$ cat config.mk
export PLATFORM = asap7
export DESIGN_NAME = program_sequencer
export DESIGN_NICKNAME = d
export VERILOG_FILES = /design/src/rtl/program_sequencer.sv
export SDC_FILE = /design/constraint.sdc
export NUM_CORES = 1
export LEC_CHECK = 0
export ABC_AREA = 1
export BUFFER_PORTS_ARGS = -buffer_cell BUFx3_ASAP7_75t_R
export CAP_MARGIN = 20
export CORE_ASPECT_RATIO = 0.7
export CORE_MARGIN = 1
export CORE_UTILIZATION = 60
export CORNER = TC
export CTS_BUF_LIST = BUFx8_ASAP7_75t_R BUFx16f_ASAP7_75t_R
export CTS_CLUSTER_DIAMETER = 30
export DETAILED_ROUTE_END_ITERATION = 10
export HOLD_SLACK_MARGIN = 3.0
export PLACE_DENSITY = 0.92
export SETUP_SLACK_MARGIN = 30.0
export SLEW_MARGIN = 30
export SYNTH_ARGS = -nofsm -noshare
export SYNTH_HDL_FRONTEND = slang
export SYNTH_SLANG_ARGS = --single-unit
$ cat constraint.sdc
# times in ps, capacitances in fF
create_clock -name clk -period 425 [get_ports clk]
set_clock_uncertainty 5 [all_clocks]
set_input_delay 42.5 -clock clk [delete_from_list [all_inputs] [get_ports clk]]
set_output_delay 42.5 -clock clk [all_outputs]
set_load 1 [all_outputs]
$ cat src/rtl/program_sequencer.sv
// Fetch program sequencer: registered PC with inc/jump/branch and
// call/return through a hardware return-address stack.
//
// Ports:
//   clk, arst_n    rising-edge clock, asynchronous active-low reset
//   flash_ready    qualifies every state update, including err_clr
//   pc_op          000 HOLD, 001 INC, 010 JUMP, 011 BRANCH,
//                  100 CALL, 101 RET, 11x HOLD
//   pc_target      absolute target for JUMP/CALL
//   pc_offset      signed offset for BRANCH, relative to pc_out
//   err_clr        clears the sticky stack error
//   pc_out         current fetch address (registered)
//   bootstrapping  pc_out < BOOT_LIMIT
//   stack_depth    valid return-address entries
//   stack_empty    stack_depth == 0
//   stack_full     stack_depth == STACK_DEPTH
//   stack_err      sticky overflow/underflow flag
module program_sequencer #(
    parameter int unsigned ADDR_WIDTH = 12,
    parameter int unsigned OFF_WIDTH = 8,
    parameter int unsigned STACK_DEPTH = 4,
    parameter logic [ADDR_WIDTH-1:0] RESET_VECTOR = '0,
    parameter int unsigned BOOT_LIMIT = 'h200,
    parameter int unsigned SP_WIDTH = $clog2(STACK_DEPTH + 1)
) (
    input  logic                  clk,
    input  logic                  arst_n,
    input  logic                  flash_ready,
    input  logic [2:0]            pc_op,
    input  logic [ADDR_WIDTH-1:0] pc_target,
    input  logic [OFF_WIDTH-1:0]  pc_offset,
    input  logic                  err_clr,
    output logic [ADDR_WIDTH-1:0] pc_out,
    output logic                  bootstrapping,
    output logic [SP_WIDTH-1:0]   stack_depth,
    output logic                  stack_empty,
    output logic                  stack_full,
    output logic                  stack_err
);

    localparam logic [2:0] OP_HOLD   = 3'b000;
    localparam logic [2:0] OP_INC    = 3'b001;
    localparam logic [2:0] OP_JUMP   = 3'b010;
    localparam logic [2:0] OP_BRANCH = 3'b011;
    localparam logic [2:0] OP_CALL   = 3'b100;
    localparam logic [2:0] OP_RET    = 3'b101;

    // Index width for the entry array; rounded up so a 1-deep
    // stack still gets a legal 1-bit index.
    localparam int unsigned IDX_W =
        (STACK_DEPTH > 1) ? $clog2(STACK_DEPTH) : 1;
    localparam int unsigned MEM_N = 1 << IDX_W;

    if (OFF_WIDTH > ADDR_WIDTH) begin : g_chk_off
        $error("OFF_WIDTH must not exceed ADDR_WIDTH");
    end
    if (STACK_DEPTH < 1) begin : g_chk_depth
        $error("STACK_DEPTH must be at least 1");
    end
    if (ADDR_WIDTH > 32) begin : g_chk_addr
        $error("ADDR_WIDTH above 32 is not supported");
    end

    logic [ADDR_WIDTH-1:0] pc_q;
    logic [ADDR_WIDTH-1:0] pc_nxt;
    logic [SP_WIDTH-1:0]   sp_q;
    logic [SP_WIDTH-1:0]   sp_nxt;
    logic                  err_q;
    logic                  err_nxt;
    logic                  push;

    logic [ADDR_WIDTH-1:0] mem [MEM_N];

    logic                  full;
    logic                  empty;
    logic [ADDR_WIDTH-1:0] pc_inc;
    logic [ADDR_WIDTH-1:0] pc_br;
    logic [ADDR_WIDTH-1:0] off_ext;
    logic [IDX_W-1:0]      wr_idx;
    logic [IDX_W-1:0]      rd_idx;
    logic [ADDR_WIDTH-1:0] top;

    logic do_inc;
    logic do_jump;
    logic do_branch;
    logic do_call;
    logic do_ret;

    assign full  = (sp_q == SP_WIDTH'(STACK_DEPTH));
    assign empty = (sp_q == '0);

    // Sizing a signed value sign-extends it; arithmetic then
    // wraps naturally at ADDR_WIDTH bits.
    assign off_ext = ADDR_WIDTH'($signed(pc_offset));
    assign pc_inc  = pc_q + ADDR_WIDTH'(1);
    assign pc_br   = pc_q + off_ext;

    // Push writes slot sp, pop reads slot sp-1.  rd_idx wraps
    // when empty, but top is only used when a RET is legal.
    assign wr_idx = IDX_W'(sp_q);
    assign rd_idx = IDX_W'(sp_q - SP_WIDTH'(1));
    assign top    = mem[rd_idx];

    assign do_inc    = flash_ready && (pc_op == OP_INC);
    assign do_jump   = flash_ready && (pc_op == OP_JUMP);
    assign do_branch = flash_ready && (pc_op == OP_BRANCH);
    assign do_call   = flash_ready && (pc_op == OP_CALL);
    assign do_ret    = flash_ready && (pc_op == OP_RET);

    always_comb begin
        pc_nxt  = pc_q;
        sp_nxt  = sp_q;
        err_nxt = err_q;
        push    = 1'b0;

        // Clear first so a same-cycle overflow/underflow set wins.
        if (flash_ready && err_clr) begin
            err_nxt = 1'b0;
        end

        unique case (1'b1)
            do_inc: begin
                pc_nxt = pc_inc;
            end
            do_jump: begin
                pc_nxt = pc_target;
            end
            do_branch: begin
                pc_nxt = pc_br;
            end
            do_call: begin
                if (full) begin
                    err_nxt = 1'b1;
                end else begin
                    push   = 1'b1;
                    sp_nxt = sp_q + SP_WIDTH'(1);
                    pc_nxt = pc_target;
                end
            end
            do_ret: begin
                if (empty) begin
                    err_nxt = 1'b1;
                end else begin
                    sp_nxt = sp_q - SP_WIDTH'(1);
                    pc_nxt = top;
                end
            end
            default: begin
                pc_nxt = pc_q;
            end
        endcase
    end

    always_ff @(posedge clk or negedge arst_n) begin
        if (!arst_n) begin
            pc_q  <= RESET_VECTOR;
            sp_q  <= '0;
            err_q <= 1'b0;
        end else begin
            pc_q  <= pc_nxt;
            sp_q  <= sp_nxt;
            err_q <= err_nxt;
        end
    end

    // Entries need no reset: sp gates every read.
    always_ff @(posedge clk) begin
        if (push) begin
            mem[wr_idx] <= pc_inc;
        end
    end

    assign pc_out        = pc_q;
    assign bootstrapping = (32'(pc_q) < BOOT_LIMIT);
    assign stack_depth   = sp_q;
    assign stack_empty   = empty;
    assign stack_full    = full;
    assign stack_err     = err_q;

endmodule

* Word-level counts from Yosys, hierarchy flattened
Memories as Yosys holds them, arrays and structs flattened. Cells that the tools add are included.
Storage, ports and cells: bits in registers 16, memory bits (writable) 48, input bits 27, output and inout bits 19, memories kept 1
Memory list:
- mem | words 4, bits a word 12, rd ports 1, clocked after memory_dff 0, write ports 1, line 72 | logic [ADDR_WIDTH-1:0] mem [MEM_N];
Cells by class: $add $sub $neg 4, magnitude comparators 1, equal/unequal tests 8, multiplexer cells 14, reduce and logical (&&, ||, !) cells 11
Operators by type and width (number):
- $pmux 12 s5 | 1
- $mux 12 | 2
- $add 12x1->12 const B | 1
- $add 12x12->12 | 1
- $lt 12x10->1 const B | 1
- $eq 3x3->1 const B | 3
- $mux 1 | 7
- $eq 3x2->1 const B | 2
- $logic_and 1x1->1 | 6
- $mux 3 | 2
- $pmux 3 s2 | 1
- $reduce_and 3->1 | 2
- $reduce_bool 5->1 | 1
- $ne 2x2->1 const B | 2
- $add 3x1->3 const B | 1
- $eq 3x1->1 const B | 1
- $logic_not 3->1 | 1
- $sub 3x1->3 const B | 1
- $pmux 1 s2 | 1
- $reduce_bool 2->1 | 1

* Logic depth before layout (Yosys ltp)
Gate-level depths: netlist of run 1.
depth after elaboration 5, depth in mapped cells 13, depth with buffers taken out 12

* Worst setup path before layout of run 1
OpenSTA, ideal clock, no wires.
path kind reg2reg, start register pc_q[0], in the netlist pc_out[0], end register pc_q[10], in the netlist pc_out[10], arrival 290.7 ps, path slack 106.0 ps, stages on the path, launching flop included 14, cell sequence DFFASRHQNx1 BUFx4f INVx3 NAND2x1 INVx1 FAx1 INVx1 NAND2x1 OAI21x1 AOI21x1 OAI21x1 XOR2x2 AOI21x1 OAI21x1
Between the ends: cells in the longest elaborated chain, start to end 2, elaborated cells on any way between the ends 3, classes of those cells add/sub: 2; mux: 1
RTL lines:
- start: declaration | line 64 | logic [ADDR_WIDTH-1:0] pc_q;
- start signal: assignment | line 160 | pc_q <= pc_nxt;
- $add 12x12->12 / $add 12x1->12 (equally long branches) | line 96, 95
- $pmux 12 s5 (*) | line 121 | unique case (1'b1)
Mark *: on every way between the ends. The rest lies on a longest branch, timed or not. A chain may end at the register's enable or synchronous reset.

* Final worst setup path of run 1
Same ends and word-level chain as after synthesis.

==> impl_metrics.csv, run 1 <==
group,metric,value,unit
flow_run,max_cap_violations,0,
power,power_frac_seq,37.4,%
synthesis,yosys_warnings,1,
detailed_routing,drt_wl_total,1.23,mm
synthesis,post-synth-top-count-cell,"INVx1_ASAP7_75t_R",
timing,timing.final.max_slew_violations,0,
power,cell_internal_pwr,661,uW
detailed_routing,wl_per_cell,1.92,um
grt,grt-ovfl-total,0,
place,pre_cts_slack,64.2,ps
place,dp_hpwl,952,um
final_layout,drive_gt1_share,25.2,%
detailed_routing,detail_route.vias_per_cell,6.96,
detailed_routing,routed.top_layer,"M5",
grt,first_global_vias,4185,
critical_path,timing.critical_path.to_type,"flop",
critical_path,worstPathRequired,454,ps
place,placedCellCount,624,
power,p_leak,0.0535,uW
detailed_routing,m2_layer_wirelength_in_the_final_routing,459,um
floorplan,floorplan.initialDensity,61.7,%
grt,grt_max_degree,22,
synthesis,synth.cell_area,62.8,um2
place,gpl.final_weighted_congestion,0.547,
detailed_routing,num_vias,4461,
synthesis,area_contributors_post_synth,"DFFHQNx1_ASAP7_75t_R (22%), NOR2x1_ASAP7_75t_R (11%), AO21x1_ASAP7_75t_R (10%)",
clock_tree,cts.repair.resized,0,
final_layout,flow.area_growth_from_synthesis,11.4,%
clock_tree,clock_path_buffers,2,
final_layout,final_nets,603,
power,irDropWorstVdd,3780,uV
synthesis,post_synthesis_register_bit_count,64,
detailed_routing,drt-pass1-iter-count,4,
floorplan,die_height,10.6,um
synthesis,yosys.area.top_type_share,22.3,%
timing,slew_headroom,67.4,%
detailed_routing,detailroute.wirelength.m3,575,um
power,power_density,15500,nW/um2
floorplan,std_cell_rows,31,
timing,hold_viol_final,0,
synthesis,netlist_top_cells_count,"INVx1_ASAP7_75t_R (80), NOR2x1_ASAP7_75t_R (76), AO21x1_ASAP7_75t_R (72), DFFHQNx1_ASAP7_75t_R (48), NAND2x1_ASAP7_75t_R (29)",
clock_tree,clk_root_buffer_cell,"BUFx8_ASAP7_75t_R",
status,run_status,"finished, final reports clean",
synthesis,postSynth.topFlopCell,"DFFHQNx1_ASAP7_75t_R",
floorplan,die_area,150,um2
critical_path,crit_arrival,393,ps
detailed_routing,first_iter_violations,85,
timing,clock.fmax,2.75,GHz
timing,timing.hold.ws,11.3,ps
timing,timing.final.crit_share,85.6,%
clock_tree,htree_num_levels,3,
grt,track_usage,10.4,%
grt,grt_first_pass_wirelength,1.97,mm
floorplan,die_w,14.2,um
synthesis,proportion_of_register_bits_with_asynchronous_set_or_reset_after_synthesis,25.0,%
detailed_routing,drc,0,
clock_tree,cts_made_buffers,9,
timing,layout_setup_ws,61.3,ps
worst_hold_path,hold_path.class,"input port to flop",
timing,totalNegativeSetupSlack,0,ps
floorplan,io_pins,46,
synthesis,seq_area_frac_synth,32.0,%
synthesis,yosysUniqueCellTypes,34,
timing,time_the_worst_path_needs_with_i_o_delays_and_setup,364,ps
final_layout,antenna-diode-count,0,
final_layout,final_core_util,68.7,%
power,clkPwrFrac,13.8,%
timing,worst-slew-pin-transition,104,ps
clock_tree,clock_latency,54,ps
clock_tree,clk_pin_slew_worst_paths,14,ps
synthesis,syn_avg_cell_area,0.121,um2
critical_path,critical_path.startpoint_type,"flop",
detailed_routing,wl_m4,165,um
floorplan,core_area,102,um2
timing,setup_repair_after_global_routing_missed_its_margin,"no",
critical_path,timing_worst_setup_path_type,"flop to flop",
power,pwr-share-comb,48.8,%
power,switching_share,38.9,%
clock_tree,cts_tree,"done",
timing,final-setup-viol-count,0,
clock_tree,cts.sinks,64,
power,switching_power,421,uW
final_layout,layout.cells.non_filler,641,
detailed_routing,final_antenna_net_count,0,
synthesis,synthesized_netlist_cell_count,519,
place,io_buffers,45,
critical_path,worstPathMaxFanout,9,
synthesis,synth_area_leader_cell,"DFFHQNx1_ASAP7_75t_R",
[cell families (layout without fill, tap and decap cells)]
| kind of cell | count (synthesis) | count (layout) | share of synthesized area, % |
|---|---|---|---|
| compound gates | 161 | 161 | 27.6 |
| xor+xnor | 29 | 29 | 7.41 |
| fa+ha+maj | 1 | 1 | 0.325 |
| buf+inv | 112 | 157 | 9.69 |
| flops | 64 | 64 | 32.0 |
| other cells | 1 | 16 | 0.0697 |
| simple gates | 151 | 151 | 23.0 |
[metrics by stage]
step | power (uW) | cell area (um2)
global route | 1120 | 69.9
CTS | 1080 | 69.9
global placement | 922 | 67.7
detailed placement | 933 | 67.7
floorplan | 855 | 63.4
finish | 1080 | 69.9
[worst max-delay path, stage by stage, from the launching register on]
cell,delay [ps]
DFFASRHQNx1_ASAP7_75t_R,97
INVx3_ASAP7_75t_R,19
NAND2x1_ASAP7_75t_R,25
INVx1_ASAP7_75t_R,17
FAx1_ASAP7_75t_R,23
INVx1_ASAP7_75t_R,18
NAND2x1_ASAP7_75t_R,20
OAI21x1_ASAP7_75t_R,16
AOI21x1_ASAP7_75t_R,29
OAI21x1_ASAP7_75t_R,16
XOR2x2_ASAP7_75t_R,35
AOI21x1_ASAP7_75t_R,10
OAI21x1_ASAP7_75t_R,13
[metal layers]
layer,GRT usage (%),vias to the layer above
M7,0,-
M6,0,0
M5,2.46,0
M4,3.75,32
M3,19.9,302
M2,24.6,2372
M1,-,1755
[state kept, by name (all words and copies together) (netlist names)]
| register | flops |
|---|---|
| mem | 48 |
| pc_out | 12 |
| stack_depth | 3 |
| stack_err | 1 |
[power by group through the flow]
stage / sequential, uW / clock [uW] / combinational [uW]
after global placement: 408 / 0 / 514
after global routing: 410 / 154 / 552
after CTS: 405 / 149 / 526
final: 405 / 149 / 528
after detailed placement: 410 / 0 / 523
after floorplan: 383 / 0 / 473
[layout by cell type, fill, tap and decap left out, drive strengths merged]
cell / count
DFFASRHQN: 16
AO22: 18
OA21: 13
NOR2: 83
BUF: 63
OAI21: 19
INV: 94
OR2: 1
OAI22: 5
AO21: 72
NAND3: 4
AOI211: 4
OR3: 7
XNOR2: 8
AND2: 11
AOI21: 24
NAND2: 34
OA22: 2
AND3: 11
FA: 1
DFFHQN: 48
AOI22: 4
TIEHI: 16
XOR2: 21
[cell type report]
cell class	count	area [um2]
clock inverters	5	0.306
inverters	89	4.08
well taps	62	1.81
clock buffers	10	1.75
tie cells	16	0.700
flip-flops and latches	64	20.1
multi-input cells	342	36.6
fillers	509	31.8
repair buffers	53	4.61
[path summary, 6_finish.rpt]
check                                       from                      to  slack (ps)  cells past startpoint
setup / recovery           pc_out[0]$_DFFE_PN0P_  pc_out[10]$_DFFE_PN0P_          61                     12
hold / removal                           err_clr     stack_err$_DFF_PN0_          11                      3
setup reg to reg           pc_out[0]$_DFFE_PN0P_  pc_out[10]$_DFFE_PN0P_          61                     12
hold reg to reg             mem[1][11]$_DFFE_PP_    mem[1][11]$_DFFE_PP_          60                      3
max in group asynchronous                 arst_n   pc_out[2]$_DFFE_PN0P_         370                      3
min in group asynchronous                 arst_n   pc_out[8]$_DFFE_PN0P_          21                      3
[timing repair]
item / in CTS / in global routing
hold buffers: 2 / 0
hold endpoints to repair: 16 / 0
setup buffers: 0 / 0
Power figures use the tool's default switching activity.
==> inputs of run 2 (changes only) <==
PLACE_DENSITY = 0.88   (was 0.92)
==> impl_metrics.csv, run 2 (synthesis results as in run 1) <==
group,metric,value,unit
critical_path,worstPathMaxFanout,9,
floorplan,core_area,102,um2
floorplan,die_area,150,um2
final_layout,post-route-cell-area,70.4,um2
status,run_status,"finished, final reports clean",
power,p_leak,0.0543,uW
place,dp_hpwl,933,um
final_layout,antenna-diode-count,0,
floorplan,die_height,10.6,um
detailed_routing,wl_per_cell,1.90,um
floorplan,floorplan.initialDensity,61.7,%
clock_tree,clk_root_buffer_cell,"BUFx8_ASAP7_75t_R",
final_layout,max_flop_register,"mem",
final_layout,largest_register_ff_count,48,
worst_hold_path,hold_path.class,"input port to flop",
clock_tree,cts_made_buffers,9,
final_layout,layout_commonest_cell,"INVx1_ASAP7_75t_R",
clock_tree,cts_tree,"done",
final_layout,flow.area_growth_from_synthesis,12.2,%
grt,grt_max_degree,22,
timing,final-setup-viol-count,0,
power,irDropWorstVdd,4090,uV
grt,grt-ovfl-total,0,
critical_path,crit_path_top_delay_cell,"DFFASRHQNx1_ASAP7_75t_R",
timing,timing.final.max_slew_violations,0,
clock_tree,postCtsSetupBuffers,0,
final_layout,most-common-layout-cells,"INVx1_ASAP7_75t_R (81), NOR2x1_ASAP7_75t_R (76), AO21x1_ASAP7_75t_R (72)",
place,pre_cts_slack,58.4,ps
grt,first_global_vias,4181,
final_layout,drive_gt1_share,25.2,%
final_layout,sequential_cell_area,20.1,um2
critical_path,timing_worst_setup_path_type,"flop to flop",
critical_path,crit_arrival,399,ps
timing,layout_setup_ws,55.6,ps
critical_path,timing.reg2reg.setup_slack,56,ps
clock_tree,clock_latency,54,ps
clock_tree,cts.sinks,64,
critical_path,path_cells,"INVx3 > NAND2x1 > INVx1 > FAx1 > INVx1 > NAND2x1 > OAI21x1 > AOI21x1 > OAI21x1 > XOR2x2 > AOI21x1 > OAI21x1",
timing,worst-slew-pin-transition,157,ps
place,io_buffers,45,
critical_path,critical_path.startpoint_type,"flop",
clock_tree,clk_pin_slew_worst_paths,15,ps
detailed_routing,drt_wl_total,1.22,mm
critical_path,cp-startpoint,"pc_out[0]$_DFFE_PN0P_",
worst_hold_path,hold_start,"err_clr",
detailed_routing,first_iter_violations,85,
timing,setup_repair_after_global_routing_missed_its_margin,"no",
detailed_routing,final_antenna_net_count,0,
critical_path,critical_path.reg2reg.endpoint,"pc_out[10]$_DFFE_PN0P_",
critical_path,timing.critical_path.slowest_cell_delay,97,ps
flow_run,max_cap_violations,0,
final_layout,multi_input_comb_area,36.6,um2
final_layout,num-fill-cells,492,
timing,time_the_worst_path_needs_with_i_o_delays_and_setup,369,ps
place,placedInstanceArea,67.6,um2
timing,hold_viol_final,0,
timing,timing.final.crit_share,86.9,%
critical_path,timing.critical_path.to_type,"flop",
floorplan,die_w,14.2,um
floorplan,io_pins,46,
critical_path,worst_r2r_path_depth,12,
timing,totalNegativeSetupSlack,0,ps
worst_hold_path,timing.hold.worst_endpoint,"stack_err$_DFF_PN0_",
grt,grt_first_pass_wirelength,1.97,mm
detailed_routing,drc,0,
floorplan,std_cell_rows,31,
detailed_routing,num_vias,4500,
worst_hold_path,min_path_cells,3,
detailed_routing,drt-pass1-iter-count,2,
critical_path,regToRegStartpoint,"pc_out[0]$_DFFE_PN0P_",
detailed_routing,detail_route.vias_per_cell,7.02,
critical_path,worstPathRequired,454,ps
clock_tree,clock_path_buffers,2,
final_layout,final_nets,602,
clock_tree,htree_num_levels,3,
timing,slew_headroom,50.9,%
grt,track_usage,10.3,%
timing,clock.fmax,2.71,GHz
power,report.power.total,1120,uW
power,power_density,15900,nW/um2
critical_path,timing.critical_path.mode_cell,"OAI21x1_ASAP7_75t_R",
place,gpl.final_weighted_congestion,0.572,
-- run 2: cell types whose count changed in the layout (fill, tap and decap cells not counted), sizes merged --
cell	change
INV	-1
BUF	+1
-- run 2: timing repair --
item	in CTS	in global routing
endpoints found under the hold margin	16	0
hold buffers	2	0
setup endpoints to repair	0	0
gates resized for setup	0	0
-- run 2: worst max path at each step --
stage	slack [ps]	depth (start not counted)	end
finish	56	12	pc_out[10]$_DFFE_PN0P_
global route	45	12	pc_out[10]$_DFFE_PN0P_
CTS	60	12	pc_out[10]$_DFFE_PN0P_
detailed placement	58	12	pc_out[10]$_DFFE_PN0P_
global placement	66	12	pc_out[10]$_DFFE_PN0P_
floorplan	106	13	pc_out[10]$_DFFE_PN0P_
-- run 2: report_power, final --
group / internal (uW) / switching (uW)
clock network: 114 / 70.1
logic: 254 / 274
registers: 324 / 80.3
total: 692 / 424
-- run 2: routing by layer --
metal | routed length (um) | track usage, %
M3 | 570 | 19.5
M6 | 0 | 0
M7 | 0 | 0
M4 | 161 | 3.75
M2 | 458 | 25.0
M5 | 25 | 2.29
-- run 2: area by class of cell --
cell class                 count  share of cell area, %
multi-input combinational    342                   52.0
sequential                    64                   28.5
timing repair buffer          52                   6.42
inverter                      89                   5.80
clock buffer                  12                   3.40
tap                           62                   2.57
tie                           16                  0.994
clock inverter                 4                  0.352
-- run 2: metrics by stage --
step                hold slack, ps  instances  util (%)
floorplan                     16.3        534         -
global placement              41.2        623      66.5
detailed placement            41.6        623      66.5
CTS                           9.59        641      69.2
global route                  7.99        641      69.2
finish                        10.1        641      69.2
-- run 2: critical path, delay by kind of cell (launching register included) --
| kind | cells | cell delay, ps |
|---|---|---|
| AOI/OAI and AO/OA | 5 | 90 |
| xor gates and xnor gates | 1 | 35 |
| adders and majority gates | 1 | 22 |
| buffers and inverters | 3 | 53 |
| DFF | 1 | 97 |
| and+or+nand+nor | 2 | 44 |
==> inputs of run 3 (changes only) <==
ABC_AREA = not set   (was 1)
BUFFER_PORTS_ARGS = not set   (was -buffer_cell BUFx3_ASAP7_75t_R)
CORE_UTILIZATION = 64   (was 60)
DONT_BUFFER_PORTS = 1   (was not set)
==> impl_metrics.csv, run 3 <==
group,metric,value,unit
detailed_routing,m2_layer_wirelength_in_the_final_routing,452,um
synthesis,post_synthesis_register_bit_count,64,
detailed_routing,wl_m4,228,um
synthesis,yosysUniqueCellTypes,37,
synthesis,synthesized_netlist_cell_count,493,
grt,grt_max_degree,20,
detailed_routing,drt-pass1-iter-count,4,
clock_tree,clk_root_buffer_cell,"BUFx8_ASAP7_75t_R",
detailed_routing,drt_wl_total,1.29,mm
timing,timing.final.crit_share,90.1,%
synthesis,synth_compound_gate_area_share,29.0,%
place,io_buffers,0,
timing,hold_viol_final,0,
synthesis,synth_simple_gate_area_share,23.6,%
critical_path,worstPathRequired,467,ps
synthesis,syn_avg_cell_area,0.124,um2
critical_path,timing_worst_setup_path_type,"flop to flop",
synthesis,netlist_top_cells_count,"AO21x1_ASAP7_75t_R (72), NOR2x1_ASAP7_75t_R (50), DFFHQNx1_ASAP7_75t_R (48), INVx1_ASAP7_75t_R (48), BUFx2_ASAP7_75t_R (31)",
clock_tree,cts.sinks,64,
worst_hold_path,hold_path.class,"input port to async pin",
synthesis,synth_area_leader_cell,"DFFHQNx1_ASAP7_75t_R",
synthesis,synth.cell_area,60.9,um2
clock_tree,cts_tree,"done",
detailed_routing,num_vias,4624,
synthesis,area_contributors_post_synth,"DFFHQNx1_ASAP7_75t_R (23%), AO21x1_ASAP7_75t_R (10%), DFFASRHQNx1_ASAP7_75t_R (10%)",
synthesis,synth-xor-area-share,5.82,%
clock_tree,clock_latency,54,ps
detailed_routing,wl_per_cell,2.27,um
final_layout,sequential_cell_area,20.1,um2
critical_path,critical_path.startpoint_type,"flop",
status,run_status,"finished, final reports clean",
final_layout,max_flop_register,"mem",
detailed_routing,final_antenna_net_count,0,
detailed_routing,first_iter_violations,152,
final_layout,largest_register_ff_count,48,
timing,totalNegativeSetupSlack,0,ps
final_layout,drive_gt1_share,26.9,%
final_layout,most-common-layout-cells,"AO21x1_ASAP7_75t_R (72), NOR2x1_ASAP7_75t_R (50), INVx1_ASAP7_75t_R (48), DFFHQNx1_ASAP7_75t_R (48), NAND2x1_ASAP7_75t_R (30)",
critical_path,crit_arrival,425,ps
final_layout,final_nets,533,
timing,clock.fmax,2.61,GHz
floorplan,core_area,90.9,um2
grt,grt_first_pass_wirelength,2.02,mm
floorplan,io_pins,46,
timing,final-setup-viol-count,0,
detailed_routing,drc,0,
timing,timing.final.max_slew_violations,0,
synthesis,seq_area_frac_synth,33.0,%
timing,time_the_worst_path_needs_with_i_o_delays_and_setup,383,ps
grt,track_usage,11.8,%
critical_path,worstPathMaxFanout,4,
critical_path,worst_r2r_path_depth,10,
timing,timing.hold.ws,7.48,ps
clock_tree,clk_pin_slew_worst_paths,16,ps
grt,grt-ovfl-total,0,
critical_path,timing.critical_path.to_type,"flop",
timing,setup_repair_after_global_routing_missed_its_margin,"no",
detailed_routing,detail_route.vias_per_cell,8.14,
synthesis,yosys_warnings,1,
power,power_density,16300,nW/um2
floorplan,std_cell_rows,29,
final_layout,multi_input_comb_area,36.3,um2
place,gpl.final_weighted_congestion,0.567,
clock_tree,clock_path_buffers,2,
power,irDropWorstVdd,3520,uV
timing,worst-slew-pin-transition,167,ps
timing,slew_headroom,47.7,%
flow_run,max_cap_violations,0,
floorplan,die_w,13.7,um
floorplan,die_area,139,um2
final_layout,flow.area_growth_from_synthesis,6.32,%
power,p_leak,0.0490,uW
final_layout,antenna-diode-count,0,
clock_tree,htree_num_levels,3,
synthesis,postSynth.topFlopCell,"DFFHQNx1_ASAP7_75t_R",
synthesis,proportion_of_register_bits_with_asynchronous_set_or_reset_after_synthesis,25.0,%
synthesis,synth_comb_area_leader,"compound AO/OA/AOI/OAI gates",
final_layout,num-fill-cells,452,
grt,first_global_vias,4058,
detailed_routing,detailroute.wirelength.m3,567,um
synthesis,yosys.area.top_type_share,23.0,%
floorplan,floorplan.initialDensity,67.0,%
clock_tree,cts_made_buffers,9,
place,dp_hpwl,965,um
synthesis,synth-adder-area-share,1.20,%
floorplan,die_height,10.2,um
synthesis,post-synth-top-count-cell,"AO21x1_ASAP7_75t_R",
final_layout,layout_commonest_cell,"AO21x1_ASAP7_75t_R",
-- run 3: repair_timing --
item | 4_1_cts | 5_1_grt
setup buffers | 0 | 1
hold buffers | 6 | 0
resized for setup | 0 | 1
setup endpoints to repair | 0 | 2
hold endpoints to repair | 19 | 0
-- run 3: area by class of cell --
| type | instances | share of cell area, % |
|---|---|---|
| Multi-Input combinational cell | 348 | 56.0 |
| Clock buffer | 11 | 3.20 |
| Inverter | 48 | 3.27 |
| Tie cell | 16 | 1.08 |
| Sequential cell | 64 | 31.0 |
| Timing Repair Buffer | 18 | 2.30 |
| Clock inverter | 5 | 0.518 |
| Tap cell | 58 | 2.61 |
-- run 3: logic make-up (layout without fill, tap and decap cells) --
group / count (synthesis) / after routing
xor+xnor: 22 / 22
compound gates: 163 / 163
flops: 64 / 64
fa+ha+maj: 5 / 5
other cells: 1 / 16
simple gates: 158 / 158
buf+inv: 80 / 82
-- run 3: power by group --
part	internal, uW	total [uW]	switching, uW
Combinational	254	480	226
Clock	99.3	169	70.1
Sequential	323	405	81.8
-- run 3: per-stage QoR --
step           total power [uW]  cells  area, um2  utilization (%)  worst slack, ps
2_1_floorplan               836    508       61.5                -             52.4
3_5_place_dp                880    545       61.8             68.0             35.5
6_report                   1050    568       64.7             71.2             42.2
4_1_cts                    1050    567       64.6             71.1             32.3
3_3_place_gp                871    545       61.8             68.0             48.0
5_1_grt                    1090    568       64.7             71.2             36.4
-- run 3: metal layers --
metal	track usage, %	vias up	share of wire (%)
M4	6.04	50	18
M3	21.5	421	44
M2	28.0	2443	35
M1	-	1710	-
M7	0	-	0
M6	0	0	0
M5	2.28	0	3.0
-- run 3: final timing paths --
kind | start | end | slack (ps)
max in group asynchronous | arst_n | pc_out[4]$_DFFE_PN0P_ | 385
setup reg to reg | pc_out[0]$_DFFE_PN0P_ | pc_out[8]$_DFFE_PN0P_ | 42
hold reg to reg | mem[1][8]$_DFFE_PP_ | mem[1][8]$_DFFE_PP_ | 62
setup / recovery | pc_out[0]$_DFFE_PN0P_ | pc_out[8]$_DFFE_PN0P_ | 42
hold / removal | arst_n | stack_depth[2]$_DFFE_PN0P_ | 7
min in group clk | flash_ready | stack_err$_DFF_PN0_ | 10
-- run 3: worst max-delay path: stages, from the launching register on --
cell and delay (ps):
DFFASRHQNx1_ASAP7_75t_R 71, INVx1_ASAP7_75t_R 21, AND2x2_ASAP7_75t_R 25, FAx1_ASAP7_75t_R 29
INVx1_ASAP7_75t_R 28, AOI22x1_ASAP7_75t_R 17, AO221x1_ASAP7_75t_R 38, OA211x2_ASAP7_75t_R 43
OA211x2_ASAP7_75t_R 37, OA211x2_ASAP7_75t_R 33, OR3x1_ASAP7_75t_R 28
